===== src/rtl/capacitance_scan_controller_if.sv =====
// capacitance_scan_controller_if: host-side scan command and result handshake
// start/chan_mask: scan request; result/result_chan/timeout_flag: payload;
// result_valid/result_ready: result handshake (master = host, slave = controller)
interface capacitance_scan_controller_if #(
  parameter int CHANNELS = 4,
  parameter int CNT_W = 24
);
  localparam int SEL_W = $clog2(CHANNELS);
  logic start;
  logic [CHANNELS-1:0] chan_mask;
  logic [CNT_W-1:0] result;
  logic [SEL_W-1:0] result_chan;
  logic timeout_flag;
  logic result_valid;
  logic result_ready;
  modport master (output start, chan_mask, result_ready, input result, result_chan, timeout_flag, result_valid);
  modport slave (input start, chan_mask, result_ready, output result, result_chan, timeout_flag, result_valid);
endinterface


===== src/rtl/capacitance_scan_controller.sv =====
// capacitance_scan_controller: time-shares one capacitance front end across mux channels and times reference periods
// clk/rst_n: clock, async active-low reset; reference: async reference state from the switching stage
// front_reset/chan_sel: front-end reset and analog mux select; busy: scan in progress; bus: host scan/result handshake
module capacitance_scan_controller #(
  parameter int CHANNELS = 4,
  parameter logic [15:0] SETTLE = 16'd400,
  parameter int CYCLES = 8,
  parameter int CNT_W = 24,
  parameter logic [CNT_W-1:0] TIMEOUT = 24'd4000000,
  localparam int SEL_W = $clog2(CHANNELS)
) (
  input  logic clk,
  input  logic rst_n,
  input  logic reference,
  output logic front_reset,
  output logic [SEL_W-1:0] chan_sel,
  output logic busy,
  capacitance_scan_controller_if.slave bus
);
  typedef enum logic [2:0] {S_IDLE, S_SETTLE, S_ARM, S_MEASURE, S_REPORT} state_t;
  state_t state, nxt;
  logic [1:0] sync;
  logic prev;
  logic [CNT_W-1:0] cnt, timer;
  logic [7:0] edges;
  logic [CHANNELS-1:0] mask;
  logic [SEL_W:0] first_pick, next_pick;
  logic edge_det, tmo, settle_done, last_edge, measuring;
  // {found, index} of the lowest set mask bit at or above from
  function automatic logic [SEL_W:0] pick(input logic [CHANNELS-1:0] m, input int from);
    pick = '0;
    for (int i = CHANNELS - 1; i >= 0; i--)
      if (m[i] && i >= from) pick = {1'b1, SEL_W'(i)};
  endfunction
  assign first_pick = pick(bus.chan_mask, 0);
  assign next_pick = pick(mask, int'(chan_sel) + 1);
  assign edge_det = sync[1] ^ prev;
  assign tmo = timer == TIMEOUT;
  assign settle_done = cnt == CNT_W'(SETTLE - 16'd1);
  // the first edge is counted on leaving ARM, so this is edge number 2*CYCLES
  assign last_edge = edges == 8'(2 * CYCLES - 1);
  assign measuring = state == S_ARM || state == S_MEASURE;
  always_ff @(posedge clk or negedge rst_n)
    if (!rst_n) state <= S_IDLE;
    else state <= nxt;
  always_comb begin
    nxt = state;
    front_reset = !measuring;
    busy = state != S_IDLE;
    case (state)
      S_IDLE:    nxt = (bus.start && |bus.chan_mask) ? S_SETTLE : S_IDLE;
      S_SETTLE:  nxt = settle_done ? S_ARM : S_SETTLE;
      S_ARM:     nxt = tmo ? S_REPORT : edge_det ? S_MEASURE : S_ARM;
      S_MEASURE: nxt = (tmo || (edge_det && last_edge)) ? S_REPORT : S_MEASURE;
      S_REPORT:  nxt = !bus.result_ready ? S_REPORT : next_pick[SEL_W] ? S_SETTLE : S_IDLE;
      default:   nxt = S_IDLE;
    endcase
  end
  always_ff @(posedge clk or negedge rst_n)
    if (!rst_n) begin
      sync <= '0;
      prev <= 1'b0;
      cnt <= '0;
      timer <= '0;
      edges <= '0;
      mask <= '0;
      chan_sel <= '0;
      bus.result <= '0;
      bus.result_chan <= '0;
      bus.timeout_flag <= 1'b0;
      bus.result_valid <= 1'b0;
    end else begin
      sync <= {sync[0], reference};
      prev <= sync[1];
      // cnt: settle timer in SETTLE, clocks since the first edge in MEASURE
      cnt <= ((state == S_SETTLE && !settle_done) || state == S_MEASURE) ? cnt + 1'b1 : '0;
      // timer spans ARM and MEASURE without restarting at the first edge
      timer <= measuring ? timer + 1'b1 : '0;
      edges <= state == S_ARM ? 8'd1 : (state == S_MEASURE && edge_det) ? edges + 8'd1 : edges;
      if (state == S_IDLE && nxt == S_SETTLE) begin
        mask <= bus.chan_mask;
        chan_sel <= first_pick[SEL_W-1:0];
      end
      if (state == S_REPORT && nxt == S_SETTLE) chan_sel <= next_pick[SEL_W-1:0];
      if (measuring && nxt == S_REPORT) begin
        bus.result <= tmo ? '1 : cnt + 1'b1;
        bus.result_chan <= chan_sel;
        bus.timeout_flag <= tmo;
        bus.result_valid <= 1'b1;
      end
      if (state == S_REPORT && bus.result_ready) bus.result_valid <= 1'b0;
    end
endmodule


===== src/flat_wrapper.sv =====
// flat-port wrapper written by rule: the top's interface ports become plain ports
module capacitance_scan_controller_flat 
#(
  parameter int CHANNELS = 4,
  parameter logic [15:0] SETTLE = 16'd400,
  parameter int CYCLES = 8,
  parameter int CNT_W = 24,
  parameter logic [CNT_W-1:0] TIMEOUT = 24'd4000000,
  localparam int SEL_W = $clog2(CHANNELS)
)
  (clk, rst_n, reference, front_reset, chan_sel, busy, bus_start, bus_chan_mask, bus_result_ready, bus_result, bus_result_chan, bus_timeout_flag, bus_result_valid);
  capacitance_scan_controller_if #(.CHANNELS(CHANNELS), .CNT_W(CNT_W)) bus_i ();
  input  logic clk;
  input  logic rst_n;
  input  logic reference;
  output logic front_reset;
  output logic [SEL_W-1:0] chan_sel;
  output logic busy;
  input wire logic [$bits(bus_i.start)-1:0] bus_start;
  input wire logic [$bits(bus_i.chan_mask)-1:0] bus_chan_mask;
  input wire logic [$bits(bus_i.result_ready)-1:0] bus_result_ready;
  output wire logic [$bits(bus_i.result)-1:0] bus_result;
  output wire logic [$bits(bus_i.result_chan)-1:0] bus_result_chan;
  output wire logic [$bits(bus_i.timeout_flag)-1:0] bus_timeout_flag;
  output wire logic [$bits(bus_i.result_valid)-1:0] bus_result_valid;
  assign bus_i.start = bus_start;
  assign bus_i.chan_mask = bus_chan_mask;
  assign bus_i.result_ready = bus_result_ready;
  assign bus_result = bus_i.result;
  assign bus_result_chan = bus_i.result_chan;
  assign bus_timeout_flag = bus_i.timeout_flag;
  assign bus_result_valid = bus_i.result_valid;
  capacitance_scan_controller #(.CHANNELS(CHANNELS), .SETTLE(SETTLE), .CYCLES(CYCLES), .CNT_W(CNT_W), .TIMEOUT(TIMEOUT)) u_core (.clk(clk), .rst_n(rst_n), .reference(reference), .front_reset(front_reset), .chan_sel(chan_sel), .busy(busy), .bus(bus_i));
endmodule

===== config.mk =====
export PLATFORM = ihp-sg13g2
export DESIGN_NAME = capacitance_scan_controller_flat
export DESIGN_NICKNAME = d
export VERILOG_FILES = /design/src/rtl/capacitance_scan_controller_if.sv /design/src/rtl/capacitance_scan_controller.sv /design/src/flat_wrapper.sv
export SDC_FILE = /design/constraint.sdc
export NUM_CORES = 1
export LEC_CHECK = 0
export ABC_AREA = 1
export BUFFER_PORTS_ARGS = -buffer_cell sg13g2_buf_1
export CAP_MARGIN = 40
export CORE_MARGIN = 25
export CORE_UTILIZATION = 26
export DETAILED_ROUTE_END_ITERATION = 10
export HOLD_SLACK_MARGIN = 0.1
export PLACE_DENSITY = 0.41
export SETUP_SLACK_MARGIN = 0.3
export SLEW_MARGIN = 40
export SYNTH_ARGS = -nofsm -noshare
export SYNTH_HDL_FRONTEND = slang
export SYNTH_SLANG_ARGS = --single-unit
export TNS_END_PERCENT = 1

===== constraint.sdc =====
create_clock -name clk -period 4.61 [get_ports clk]
set_input_delay 1.1525 -clock clk [delete_from_list [all_inputs] [get_ports clk]]
set_output_delay 1.1525 -clock clk [all_outputs]
set_load 0.02 [all_outputs]

==> flow_metrics.tcl <==
set metrics [dict create \
    final_common_cell "dfrbpq_1" \
    mostFrequentLayoutCells "dfrbpq_1, inv_1, nor2_1" \
    ys.flop_type "dfrbpq_1" \
    clockBufferDepth 2 \
    hold_class "reg -> reg" \
    final_nets 572 \
    slew_headroom_pct 88.04 \
    power.leakage_nw 1315 \
    routed-wl-metal3_microns 6926 \
    status "finished, violations left" \
    synth_seq_cells 95 \
    routed_wl_microns 14160 \
    final_area_sq_mm 0.009099 \
    dieArea_sq_mm 0.05043 \
    setup_viol 0 \
    clkTransAtPathRegs_ns 0.03 \
    yosysTopAreaCellShare_pct 58.74 \
    timing.final.ws_setup_ns 2.320 \
    end_kind "output port" \
    io_buffers 40 \
    firstDrtPassIters 4 \
    place_inst 544 \
    fin_crit_sh_pct 49.67 \
    wl_per_cell_microns 25.19 \
    syn_inst 486 \
    numClockSinks 95 \
    ir_drop_mv 4.270 \
    power_mw 2.008 \
    grt_pass1_wl_microns 22810 \
    tightestPinTransition_ns 0.2999 \
    yosysTopAreaCell "dfrbpq_1" \
    cts_tree "done" \
    drive_above_1_share_pct 6.940 \
    vias 3392 \
    finalHoldWorstSlack_ns 0.1980 \
    die_y_microns 224.6 \
    track_usage_pct 3.915 \
    htree_num_levels 4 \
    power.density_mw_per_mm2 220.7 \
    ys_seq_area_share_pct 58.74 \
    nWellTaps 0 \
    synth.distinct_cells 29 \
    vias_per_cell 6.036 \
    finalMaxSlewViolations 0 \
    placed_cell_area_sq_mm 0.008344 \
    syn_nets 495 \
    fin_skew_ns 0.006241 \
    fin_tns_setup_ns 0 \
    cts_root_buffer "buf_8" \
    dp_slack_ns 2.100 \
    grt_max_degree 17 \
    syn_area_sq_mm 0.007923 \
    synth_area_per_cell_sq_um 16.30 \
    antenna_cells 0 \
    die_x_microns 224.6 \
    core_sq_mm 0.02956 \
    ys_warn_count 1 \
    min_period_ns 2.290 \
    first_iter_violations 121 \
    numCtsBuffers 17 \
    gp_congestion 0.4761 \
    max_cap_viol_count 0 \
    synth.area.top_cells "dfrbpq_1, nor2_1, inv_1, nor3_1, nand2_1" \
    ant_nets 0 \
    final_hold_viol_count 0 \
    initial_core_util_pct 26.81 \
    fanout_violations 1 \
    failed_checks "fanout limit" \
    drc 0 \
    wl_metal4_microns 49 \
    ioPinCount 41 \
    cts_setup_buffers 0 \
    clk_latency_ns 0.30 \
    grt_setup_unrepaired "no" \
    cts.repair.resized 0 \
    rows 45 \
    syn2layout_area_growth_pct 14.84 \
    critPathRequiredTime_ns 3.46 \
    path_class "reg -> out" \
    finish.utilization_pct 30.79 \
    grt-ovfl-total 0 \
    wl_metal2_microns 7180 \
    fmax_mhz 436.8 \
    grt_pass1_vias 3621 \
    hpwl_microns 11250 \
    critPathArrivalTime_ns 1.14 \
    antenna_found_initial 0 \
    start_kind "flip-flop" \
    hold_buffers 0 \
    final_cell_count_no_fill 562 \
    cp_max_fo 7 \
    dr.max_layer_used "Metal4" \
]
## layout make-up
class | instances | area, sq um
Timing Repair Buffer | 68 | 493.5
Fill cell | 1989 | 20460
Multi-Input combinational cell | 294 | 2716
Clock inverter | 1 | 5.443
Clock buffer | 17 | 749.3
Inverter | 87 | 480.8
Sequential cell | 95 | 4654
## flip-flops by register name (all words and copies together) (netlist names)
signal and cells:
u_core.state 3, u_core.timer 24, u_core.bus.timeout_flag 1, u_core.edges 8, u_core.prev 1, u_core.bus.result_chan 2, u_core.bus.result_valid 1, u_core.bus.result 24
u_core.sync 2, u_core.cnt 24, u_core.chan_sel 2, u_core.mask 3
## synthesized netlist by cell type, types with 8 or more instances
master,number
a21oi_1,20
a22oi_1,23
buf_1,10
dfrbpq_1,95
inv_1,85
nand2_1,36
nand2_2,8
nand2b_1,8
nand3_1,16
nand4_1,10
nor2_1,73
nor3_1,35
nor4_1,10
o21ai_1,17
xnor2_1,12
## layer usage
layer	vias to the layer above	global-route usage (%)
Metal3	17	6.875
Metal1	1811	-
Metal2	1564	8.975
Metal5	-	0
Metal4	0	0
## path summary, 6_finish.rpt
path                                 start                     to  slack, ns  cells past startpoint
max                        u_core.state[1]            front_reset       2.32                      4
min                         u_core.sync[0]         u_core.sync[1]       0.20                      0
max reg2reg                  u_core.cnt[0]  u_core.bus.result[22]       2.44                     13
min reg2reg                 u_core.sync[0]         u_core.sync[1]       0.20                      0
max in group asynchronous            rst_n         u_core.cnt[17]       2.62                      5
min in group asynchronous            rst_n        u_core.edges[4]       1.15                      1
## worst max-delay path: stages, from the launching register on
cell,delay [ns]
dfrbpq_1,0.21
inv_1,0.04
nor2_1,0.20
inv_1,0.22
buf_1,0.16
## logic make-up (layout without fill, tap and decap cells)
group	after synthesis	count (layout)	synth area share (%)
xor gates and xnor gates	14	14	2.565
AOI/OAI and AO/OA	61	61	7.547
DFF	95	95	58.74
and+or+nand+nor	219	219	24.16
buffers and inverters	97	173	6.985
## power breakdown
group,internal [mW],total [mW],switching [mW]
clock network,0.520,0.769,0.248
logic,0.0302,0.0891,0.0589
registers,1.13,1.15,0.0163
(Power assumes the default switching activity.)
